**src/rtl/c_done_sync.sv**
```systemverilog
// rtl/c_done_sync.sv - clocked consumer for the C-element completion tree
// Optional watchdog: define C_DONE_SYNC_TIMEOUT_EN to build the RETURN-state timeout.
module c_done_sync #(
  parameter int SYNC_STAGES = 2,
  parameter int CNT_W       = 8,
  parameter int TIMEOUT     = 200
) (
  input  logic             clk,
  input  logic             rst,
  input  logic             done,
  input  logic             ready,
  output logic             valid,
  output logic             ack,
  output logic             proto_err,
  output logic             timeout,
  output logic [CNT_W-1:0] tok_cnt
);

  typedef enum logic [1:0] {
    S_IDLE   = 2'd0,
    S_VALID  = 2'd1,
    S_RETURN = 2'd2
  } state_t;

  // Reject parameter values the synchroniser or watchdog cannot honour.
  if (SYNC_STAGES < 2 || TIMEOUT < 1 || TIMEOUT > 65535) begin : g_param_check
    $error("c_done_sync: illegal SYNC_STAGES or TIMEOUT");
  end

  logic [SYNC_STAGES-1:0] sync_q;
  logic                   done_s;
  state_t                 state_q, state_d;
  logic                   valid_q, valid_d;
  logic                   ack_q, ack_d;
  logic                   proto_err_q, proto_err_d;
  logic [CNT_W-1:0]       tok_cnt_q, tok_cnt_d;

  // Multi-flop synchroniser; done_s is the only view of done inside the block.
  always_ff @(posedge clk or negedge rst) begin
    if (!rst) begin
      sync_q <= '0;
    end else begin
      sync_q <= {sync_q[SYNC_STAGES-2:0], done};
    end
  end

  assign done_s = sync_q[SYNC_STAGES-1];

  // State register.
  always_ff @(posedge clk or negedge rst) begin
    if (!rst) begin
      state_q <= S_IDLE;
    end else begin
      state_q <= state_d;
    end
  end

  // Next-state: level-triggered start, acceptance has priority over a falling done.
  always_comb begin
    state_d = state_q;
    unique case (state_q)
      S_IDLE:   if (done_s) state_d = S_VALID;
      S_VALID: begin
        if (ready)        state_d = S_RETURN;
        else if (!done_s) state_d = S_IDLE;
      end
      S_RETURN: if (!done_s) state_d = S_IDLE;
      default:  state_d = S_IDLE;
    endcase
  end

  // Output next values; outputs follow the destination state so they stay registered.
  always_comb begin
    valid_d     = (state_d == S_VALID);
    ack_d       = (state_d == S_RETURN);
    proto_err_d = (state_q == S_VALID) && !ready && !done_s;
    tok_cnt_d   = tok_cnt_q;
    if (state_q == S_RETURN && !done_s) begin
      tok_cnt_d = tok_cnt_q + CNT_W'(1);
    end
  end

  // Output registers; the token counter wraps silently.
  always_ff @(posedge clk or negedge rst) begin
    if (!rst) begin
      valid_q     <= 1'b0;
      ack_q       <= 1'b0;
      proto_err_q <= 1'b0;
      tok_cnt_q   <= '0;
    end else begin
      valid_q     <= valid_d;
      ack_q       <= ack_d;
      proto_err_q <= proto_err_d;
      tok_cnt_q   <= tok_cnt_d;
    end
  end

  assign valid     = valid_q;
  assign ack       = ack_q;
  assign proto_err = proto_err_q;
  assign tok_cnt   = tok_cnt_q;

`ifdef C_DONE_SYNC_TIMEOUT_EN
  logic [15:0] wd_q, wd_d;
  logic        timeout_q, timeout_d;

  // Watchdog: restart on entry to RETURN, count while there; flag is sticky until reset.
  always_comb begin
    wd_d      = wd_q;
    timeout_d = timeout_q;
    if (state_q != S_RETURN && state_d == S_RETURN) begin
      wd_d = '0;
    end else if (state_q == S_RETURN && wd_q != 16'hFFFF) begin
      wd_d = wd_q + 16'd1;
    end
    if (state_q == S_RETURN && done_s && wd_q == 16'(TIMEOUT - 1)) begin
      timeout_d = 1'b1;
    end
  end

  // Watchdog registers.
  always_ff @(posedge clk or negedge rst) begin
    if (!rst) begin
      wd_q      <= '0;
      timeout_q <= 1'b0;
    end else begin
      wd_q      <= wd_d;
      timeout_q <= timeout_d;
    end
  end

  assign timeout = timeout_q;
`else
  assign timeout = 1'b0;
`endif

endmodule

```
**config.mk**
```make
export PLATFORM = ihp-sg13g2
export DESIGN_NAME = c_done_sync
export DESIGN_NICKNAME = d
export VERILOG_FILES = /design/src/rtl/c_done_sync.sv
export SDC_FILE = /design/constraint.sdc
export NUM_CORES = 1
export LEC_CHECK = 0
export ABC_AREA = 1
export BUFFER_PORTS_ARGS = -buffer_cell sg13g2_buf_2
export CAP_MARGIN = 20
export CELL_PAD_IN_SITES_DETAIL_PLACEMENT = 0
export CELL_PAD_IN_SITES_GLOBAL_PLACEMENT = 1
export CORE_AREA = 18 18 81 84
export CTS_BUF_LIST = sg13g2_buf_4
export DETAILED_ROUTE_END_ITERATION = 6
export DIE_AREA = 0 0 99 102
export PLACE_DENSITY_LB_ADDON = 0.05
export SLEW_MARGIN = 30
export SYNTH_ARGS = -nofsm -noshare
export SYNTH_HDL_FRONTEND = slang
export SYNTH_SLANG_ARGS = --single-unit
```
**constraint.sdc**
```tcl
create_clock -name clk -period 1.1 [get_ports clk]
set_input_delay 0.22 -clock clk [delete_from_list [all_inputs] [get_ports clk]]
set_output_delay 0.22 -clock clk [all_outputs]
set_load 0.05 [all_outputs]
```
# --- Word-level counts from Yosys, hierarchy flattened ---
# Index checks and enable logic that the tools add are counted.
totals:
  reg_bits: 15
  output_inout_bits: 12
  word_cells: 21
op_classes:
  n_addsub: 1
  n_eq_ne: 4
  muxes: 4
  n_reduce_logical: 6
op_table:
  columns: ["op", "count"]
  rows:
  - ["8-bit by 1-bit adder with 8-bit output, second input constant", 1]
  - ["2-bit 2-to-1 mux", 3]
  - ["2-bit one-hot mux with 3 select lines", 1]
  - ["2-bit by 1-bit equality test with 1-bit output, second input constant", 2]
  - ["2-bit equality test, second input constant", 2]
  - ["1-bit logical AND", 3]
  - ["1-bit logical NOT", 2]
  - ["2-bit logical NOT", 1]

# --- Logic depth before layout (Yosys ltp) ---
# Gate-level depths: netlist (run 1).
logic_depth:
  ltp_word: 4
  mapped_depth: 5

# --- Worst setup path after synthesis (run 1) ---
# No wires, ideal clock.
synth_path:
  kind: "register to register"
  startpoint: "reg, netlist name ack"
  endpoint: "reg tok_cnt_q[2], in the netlist tok_cnt[2]"
  setup_ns: 0.130
  t_arrival_ns: 0.855
  t_required_ns: 0.970
  slack_ns: 0.115
  path_stages_with_launch: 5
  path_buffers: 0
  synth_period_minus_slack_ns: 0.985
  path_cell_list: "dfrbpq_1 -> inv_4 -> nor3_2 -> nand3_1 -> xnor2_1"
synth_rtl:
  columns: ["element", "line_no", "source"]
  rows:
  - ["end signal, assigned", "94", "tok_cnt_q <= tok_cnt_d;"]
  - ["end, declared", "36", "logic [CNT_W-1:0] tok_cnt_q, tok_cnt_d;"]

==> results of run 1 <==
## cell families after synthesis
family	after synthesis
AO/OA/AOI/OAI	4
XOR/XNOR	4
buffers and inverters	9
flip-flops	13
other	1
AND/OR/NAND/NOR	24
## cell usage in the layout (no fill, tap or decap), types with 3 or more instances in the layout
| master | count |
|---|---|
| nor3_2 | 3 |
| dfrbpq_1 | 13 |
| a21oi_1 | 3 |
| inv_1 | 7 |
| nand2_1 | 10 |
| nand3_1 | 6 |
| buf_2 | 15 |
| buf_4 | 3 |
| xnor2_1 | 3 |
## per-layer routing
| layer | global-route usage (%) | vias up |
|---|---|---|
| Metal4 | 0 | 0 |
| Metal1 | - | 226 |
| Metal5 | 0 | - |
| Metal3 | 3.98 | 0 |
| Metal2 | 6.02 | 170 |
## worst min path at each step
stage                           end  slack [ns]       from
after floorplan           sync_q[1]        0.18  sync_q[0]
after global placement    sync_q[1]        0.19  sync_q[0]
after detailed placement  sync_q[1]        0.19  sync_q[0]
after CTS                 sync_q[0]        0.13       done
after global routing      sync_q[0]        0.12       done
final                     sync_q[0]        0.13       done
## power by group through the flow
stage | combinational, W | clock [W] | sequential (W)
after floorplan | 0.0000753 | 0 | 0.000926
after global placement | 0.000283 | 0 | 0.000813
after detailed placement | 0.000283 | 0 | 0.000815
after CTS | 0.000282 | 0.000215 | 0.000807
after global routing | 0.000295 | 0.000236 | 0.000815
final | 0.000277 | 0.000202 | 0.000806
## area by class of cell
cell class                 count  area [µm²]  share of cell area (%)
sequential                    13         637                    52.7
multi-input combinational     32         321                    26.6
timing repair buffer          16         143                    11.9
inverter                       8        50.8                    4.20
clock buffer                   3        43.5                    3.60
tie                            1        7.26                   0.601
clock inverter                 1        5.44                   0.450
## through the flow
stage | util (%) | hold WS [ns] | worst slack (ns)
after CTS | 30.1 | 0.126 | 0.173
after global routing | 30.1 | 0.118 | 0.0929
final | 30.1 | 0.133 | 0.204
after floorplan | - | 0.184 | 0.115
after detailed placement | 28.9 | 0.188 | 0.184
after global placement | 28.9 | 0.186 | 0.206
## sequential cells by signal, indices dropped and copies added, names as in the netlist
name,flops
ack,1
proto_err,1
sync_q,2
tok_cnt,8
valid,1
==> flow_summary.yaml, run 1 <==
synth:
  synth_comb_area_leader: "simple AND/OR/NAND/NOR gates"
  synth.area.mux_share_pct: 0
  ys_top_cells_by_area: "dfrbpq_1 (62%), nand2_1 (7.1%), nand3_1 (5.3%)"
  synth_xor_area_share_pct: 5.67
  synth_cell_types: 16
  synth_top_flop_cell: "dfrbpq_1"
  synth_seq_cells: 13
  synth_top_area_share_pct: 62.2
  synth_commonest_cells: "dfrbpq_1 (13), nand2_1 (10), inv_1 (6), nand3_1 (6)"
  synth-compound-area-share_pct: 3.55
  postSynthAreaPerCell_um2: 18.6
  syn_nets: 59
  synth.largest_area_cell: "dfrbpq_1"
  synth-simple-area-share_pct: 22.2
  synth.most_common_cell: "dfrbpq_1"
  syn_area_um2: 1020
  synthCells: 55
  ys_seq_area_share_pct: 62.2
  ys_warn_count: 1
sta:
  period_needed_ns: 0.896
  finalCritPeriodShare_pct: 81.5
  finalSetupTns_ns: 0
  clock_skew_ns: 0.00500
  finalMaxSlewViolations: 0
  worst_pin_slew_ns: 0.276
  hold_violations: 0
  slew_headroom_pct: 89.0
  drv_fanout: 0
  fmax_mhz: 1120
  finalSetupViolations: 0
  grt_setup_unrepaired: "no"
clock_tree:
  cts_made_buffers: 3
  clk_pin_slew_worst_paths_ns: 0.05
  cts_root_buffer: "buf_4"
  holdBufCountCts: 0
  clkLatencyLatePin_ns: 0.17
  cts_buffer_depth: 2
  cts_tree: "built"
  ctsResizeCount: 0
  cts_sinks: 13
  post-cts-setup-buffers: 0
  htreeDepth: 1
floorplanning:
  die_y_um: 102
  die_w_um: 99
  core_um2: 4010
  placementRows: 17
  start_util_pct: 25.5
  num_io_pins: 16
  num_tap_cells: 0
  die-area_um2: 10100
critical_path:
  critPathSlowestCell: "dfrbpq_1"
  r2r-end: "tok_cnt[2]"
  cp-end-kind: "flop"
  rrSetupSlack_ns: 0.20
  critPathMaxFanout: 8
  r2r-start: "ack"
  reg2regPathDepth: 4
  required_ns: 1.16
  endpoint: "tok_cnt[2]"
  start_kind: "flop"
  worst-path-stages: 4
  cp.buffers_inverters: 1
  critPathMaxStageDelay_ns: 0.24
  crit_path_start: "ack"
  path_delay_family: "simple AND/OR/NAND/NOR gates"
  worstPathCellList: "inv_4 -> nor3_2 -> nand3_1 -> xnor2_1"
  critPathKind: "flop to flop"
  critPathArrivalTime_ns: 0.96
grt:
  grt_pass1_vias: 399
  grtUsageTotal_pct: 2.45
  grt_max_degree: 9
  grt_pass1_wl_um: 2500
  antenna_found_initial: 0
  overflow: 0
detailed_routing:
  wl_metal3_um: 787
  drc: 0
  drt_iter0_drc: 7
  metal4WireLength_um: 0
  first_pass_iters: 3
  vias: 396
  postRouteAntennaNets: 0
  wl_um: 1630
  wl_metal2_um: 841
  viasPerCell: 5.35
  highest_layer: "Metal3"
  wl_per_cell_um: 22.0
finish:
  antenna_cells_inserted: 0
  instances_no_fill: 74
  fin_area_um2: 1210
  num-fill-cells: 279
  syn_to_final_growth_pct: 18.1
  fin_nets: 79
  drive_above_1_share_pct: 31.1
place:
  dp_hpwl_um: 1300
  gp_congestion: 0.474
  portBuffers: 14
  dp.cells: 70
  placed_area_um2: 1160
power:
  seq_power_share_pct: 62.7
  ir_worst_vdd_v: 0.00393
  p_comb_share_pct: 21.6
  power_switching_w: 0.000357
  power_leakage_nw: 178
  power.clock.fraction_pct: 15.7
  fin_total_pwr_w: 0.00129
  p_sw_share_pct: 27.8
  p_per_area_nw_per_um2: 1060
  p_int_w: 0.000928
worst_hold_path:
  hold_depth: 1
  hold_class: "input port to flop"
outcome:
  status: "completed"
job:
  cap_violations: 0
No activity file was read; power rests on OpenSTA's default activity.
==> run 2, diff against run 1 <==
clock period = 0.87 ns   (was 1.1 ns; I/O delays follow)
==> run 2 against run 1 <==
Critical path type is now flop to output pin. Largest power group unchanged. Highest routed layer unchanged. Clock skew fell by 0.0036 ns. Clock power increased by 29%. Worst hold slack got worse by 0.048 ns. Count of clock-buffer cells in the layout unchanged. Die area is the same.
==> flow_summary.yaml, run 2 (synthesis results as in run 1) <==
outcome:
  status: "completed"
detailed_routing:
  drc: 0
  viasPerCell: 5.35
  wl_um: 1730
  wl_per_cell_um: 21.6
  drt_iter0_drc: 24
  postRouteAntennaNets: 0
  first_pass_iters: 2
  vias: 428
critical_path:
  rrSetupSlack_ns: 0.08
  critPathMaxFanout: 4
  cp-end-kind: "output pin"
  required_ns: 0.70
  critPathKind: "flop to output pin"
  cp.buffers_inverters: 2
  path_delay_family: "buffers and inverters"
  critPathMaxStageDelay_ns: 0.20
  critPathSlowestCell: "dfrbpq_2"
  critPathArrivalTime_ns: 0.63
  worstPathCellList: "buf_1 -> buf_4"
  start_kind: "flop"
grt:
  grtUsagemetal2_pct: 5.88
  grt_pass1_wl_um: 2920
  top_usage_layer: "Metal2"
  grt_pass1_vias: 482
  antenna_found_initial: 0
  overflow: 0
  grt_util_metal3_pct: 4.79
  metal4_usage_pct: 0
  grt_max_degree: 9
  grtUsageTotal_pct: 2.65
floorplanning:
  die_w_um: 99
  num_io_pins: 16
  core_um2: 4010
  num_tap_cells: 0
  die-area_um2: 10100
  die_y_um: 102
  placementRows: 17
  start_util_pct: 25.5
clock_tree:
  cts_tree: "built"
  cts_sinks: 13
  htreeDepth: 1
  clkLatencyLatePin_ns: 0.17
  cts_made_buffers: 3
  holdBufCountCts: 0
  cts_root_buffer: "buf_4"
  clk_pin_slew_worst_paths_ns: 0.05
  cts_buffer_depth: 2
sta:
  finalCritPeriodShare_pct: 92.9
  grt_setup_unrepaired: "no"
  slew_headroom_pct: 93.8
  finalSetupViolations: 0
  setup_slack_ns: 0.0622
  period_needed_ns: 0.808
  fmax_mhz: 1240
  worst_pin_slew_ns: 0.155
  hold_violations: 0
  drv_fanout: 0
  clock_skew_ns: 0.00137
  finalMaxSlewViolations: 0
finish:
  largest_reg_flops: 8
  final_common_cell: "buf_2"
  fin_area_um2: 1290
  fin_nets: 85
  drive_above_1_share_pct: 38.8
  antenna_cells_inserted: 0
  layout_common_cells: "buf_2 (13), nand2_1 (10), inv_1 (7), dfrbpq_2 (7)"
  syn_to_final_growth_pct: 26.2
worst_hold_path:
  hold_class: "input port to flop"
place:
  portBuffers: 14
  pre_cts_slack_ns: 0.0719
  gp_congestion: 0.468
  dp_hpwl_um: 1360
  placed_area_um2: 1220
job:
  cap_violations: 0
power:
  power_leakage_nw: 175
  ir_worst_vdd_v: 0.00754
  p_per_area_nw_per_um2: 1300
run 2: where the power goes:
part	switching [W]	internal, W	total [W]
registers	0.0000626	0.000958	0.00102
logic	0.000270	0.000133	0.000402
clock network	0.000130	0.000131	0.000261
run 2: through the flow:
stage | setup TNS (ns) | util [%] | hold WS [ns] | instances | power, W
after CTS | 0 | 31.7 | 0.0786 | 78 | 0.00170
after global routing | 0 | 32.2 | 0.0732 | 80 | 0.00178
after global placement | 0 | 30.5 | 0.185 | 74 | 0.00143
after floorplan | -0.0794 | - | 0.184 | 55 | 0.00129
after detailed placement | 0 | 30.5 | 0.184 | 74 | 0.00143
final | 0 | 32.2 | 0.0849 | 80 | 0.00168
run 2: final cells by class:
cell class / count / area (µm²)
tie: 1 / 7.26
multi-input combinational: 32 / 321
fill: 271 / 2720
inverter: 8 / 50.8
clock inverter: 1 / 5.44
clock buffer: 3 / 43.5
sequential: 13 / 650
timing repair buffer: 22 / 214
run 2: path summary, 6_finish.rpt:
path	end	cells after the start	startpoint
setup / recovery	tok_cnt[0]	2	tok_cnt[0]
hold / removal	sync_q[0]	1	done
setup reg to reg	tok_cnt[4]	6	ack
hold reg to reg	sync_q[1]	0	sync_q[0]
max in group asynchronous	proto_err	2	rst
min in group asynchronous	tok_cnt[3]	1	rst
run 2: layer usage:
layer,up-vias,routed length [µm]
Metal2,191,843
Metal5,-,0
Metal4,0,0
Metal1,237,-
Metal3,0,883
run 2: what timing repair did:
item / CTS / global route
setup buffers: 0 / 2
gates resized for setup: 0 / 1
endpoints found under the setup margin: 0 / 3
==> run 3, diff against run 2 <==
clock period = 0.9 ns   (was 0.87 ns; I/O delays follow)
==> run 3 against run 2 <==
Die area unchanged. Setup slack better by 0.042 ns. Count of clock-buffer cells in the layout unchanged. Combinational power down 13%. Flip-flop and latch count unchanged. Via count down 3.7%. Clock power down 3%. Power down 5.7%. Sequential power about the same. Sequential share of layout area up 1.4 points. Final area down 3.8%. Largest power group unchanged. Highest routed layer is now Metal4.
==> flow_summary.yaml, run 3 (synthesis results as in run 1) <==
outcome:
  status: "completed"
finish:
  fin_nets: 80
  largest_reg_flops: 8
  seq_area_um2: 642
  final_common_cell: "buf_2"
  syn_to_final_growth_pct: 21.5
  instances_no_fill: 75
  num-fill-cells: 275
  drive_above_1_share_pct: 36.0
  antenna_cells_inserted: 0
  layout_common_cells: "buf_2 (14), nand2_1 (10), dfrbpq_1 (10)"
  multi_input_area_um2: 321
sta:
  hold_violations: 0
  finalMaxSlewViolations: 0
  period_needed_ns: 0.796
  finalSetupViolations: 0
  drv_fanout: 0
  slew_headroom_pct: 93.9
  fmax_mhz: 1260
  finalCritPeriodShare_pct: 88.5
  clock_skew_ns: 0.00339
  fin_hold_ws_ns: 0.0910
  worst_pin_slew_ns: 0.154
  grt_setup_unrepaired: "no"
  setup_slack_ns: 0.104
critical_path:
  critPathKind: "flop to flop"
  critPathMaxFanout: 4
  start_kind: "flop"
  required_ns: 0.95
  critPathArrivalTime_ns: 0.84
  cp-end-kind: "flop"
detailed_routing:
  wl_per_cell_um: 22.5
  viasPerCell: 5.49
  wl_metal2_um: 809
  first_pass_iters: 4
  drt_iter0_drc: 8
  wl_um: 1690
  wl_metal3_um: 876
  vias: 412
  metal4WireLength_um: 3
  drc: 0
  postRouteAntennaNets: 0
grt:
  grt_pass1_vias: 449
  antenna_found_initial: 0
  grt_pass1_wl_um: 2820
  grtUsageTotal_pct: 2.64
  grt_max_degree: 9
  overflow: 0
clock_tree:
  holdBufCountCts: 0
  cts_buffer_depth: 2
  clkLatencyLatePin_ns: 0.17
  post-cts-setup-buffers: 0
  htreeDepth: 1
  cts_sinks: 13
  cts_root_buffer: "buf_4"
  cts_made_buffers: 3
  clk_pin_slew_worst_paths_ns: 0.05
  cts_tree: "built"
power:
  ir_worst_vdd_v: 0.00842
  power_leakage_nw: 177
  p_per_area_nw_per_um2: 1280
place:
  portBuffers: 14
  gp_congestion: 0.470
  dp_hpwl_um: 1350
  dp.cells: 71
  pre_cts_slack_ns: 0.0746
floorplanning:
  start_util_pct: 25.5
  die_y_um: 102
  num_tap_cells: 0
  die-area_um2: 10100
  die_w_um: 99
  core_um2: 4010
  num_io_pins: 16
  placementRows: 17
job:
  cap_violations: 0
worst_hold_path:
  hold_class: "input port to flop"
[run 3: cell count changes in the layout (fill, tap and decap cells not counted)]
cell / before / now
buf_1: 6 / 1
dfrbpq_1: 6 / 10
dfrbpq_2: 7 / 3
buf_2: 13 / 14
buf_4: 5 / 4
[run 3: path summary, 6_finish.rpt]
check / startpoint / cells after the start / to / slack, ns
max: ack / 6 / tok_cnt[4] / 0.10
min: done / 1 / sync_q[0] / 0.09
max reg2reg: ack / 6 / tok_cnt[4] / 0.10
min reg2reg: sync_q[0] / 0 / sync_q[1] / 0.20
max in group asynchronous: rst / 2 / tok_cnt[4] / 0.49
min in group asynchronous: rst / 1 / tok_cnt[7] / 0.24
[run 3: repair_timing]
action                                 4_1_cts  5_1_grt
resized for setup                            0        1
setup endpoints to repair                    0        2
endpoints found under the hold margin        0        0
[run 3: area by class of cell]
| class | instances | share of cell area, % |
|---|---|---|
| Tie cell | 1 | 0.584 |
| Multi-Input combinational cell | 32 | 25.8 |
| Inverter | 8 | 4.09 |
| Sequential cell | 13 | 51.7 |
| Clock buffer | 3 | 3.50 |
| Timing Repair Buffer | 17 | 13.9 |
| Clock inverter | 1 | 0.438 |
[run 3: metrics by stage]
stage	setup TNS, ns	util (%)	instance area (µm²)	power [W]
global placement	0	29.5	1180	0.00135
floorplan	-0.0120	-	1030	0.00123
CTS	0	30.8	1230	0.00161
detailed placement	0	29.5	1180	0.00135
finish	0	31.0	1240	0.00159
global route	0	31.0	1240	0.00167
[run 3: power by group]
| part | switching [W] | internal, W | total [W] |
|---|---|---|---|
| logic | 0.000242 | 0.000106 | 0.000348 |
| clock network | 0.000125 | 0.000126 | 0.000252 |
| registers | 0.0000730 | 0.000915 | 0.000988 |
[run 3: critical path: stages, from the launching register on]
cell and delay (ns):
dfrbpq_2 0.22, inv_4 0.03, nor3_2 0.10, buf_1 0.11, inv_2 0.04, nor3_2 0.07, xnor2_1 0.10
[run 3: layer usage]
| metal | GRT usage [%] | share of wire (%) |
|---|---|---|
| Metal4 | 0 | 0.18 |
| Metal3 | 4.31 | 52 |
| Metal5 | 0 | 0 |
| Metal2 | 6.44 | 48 |
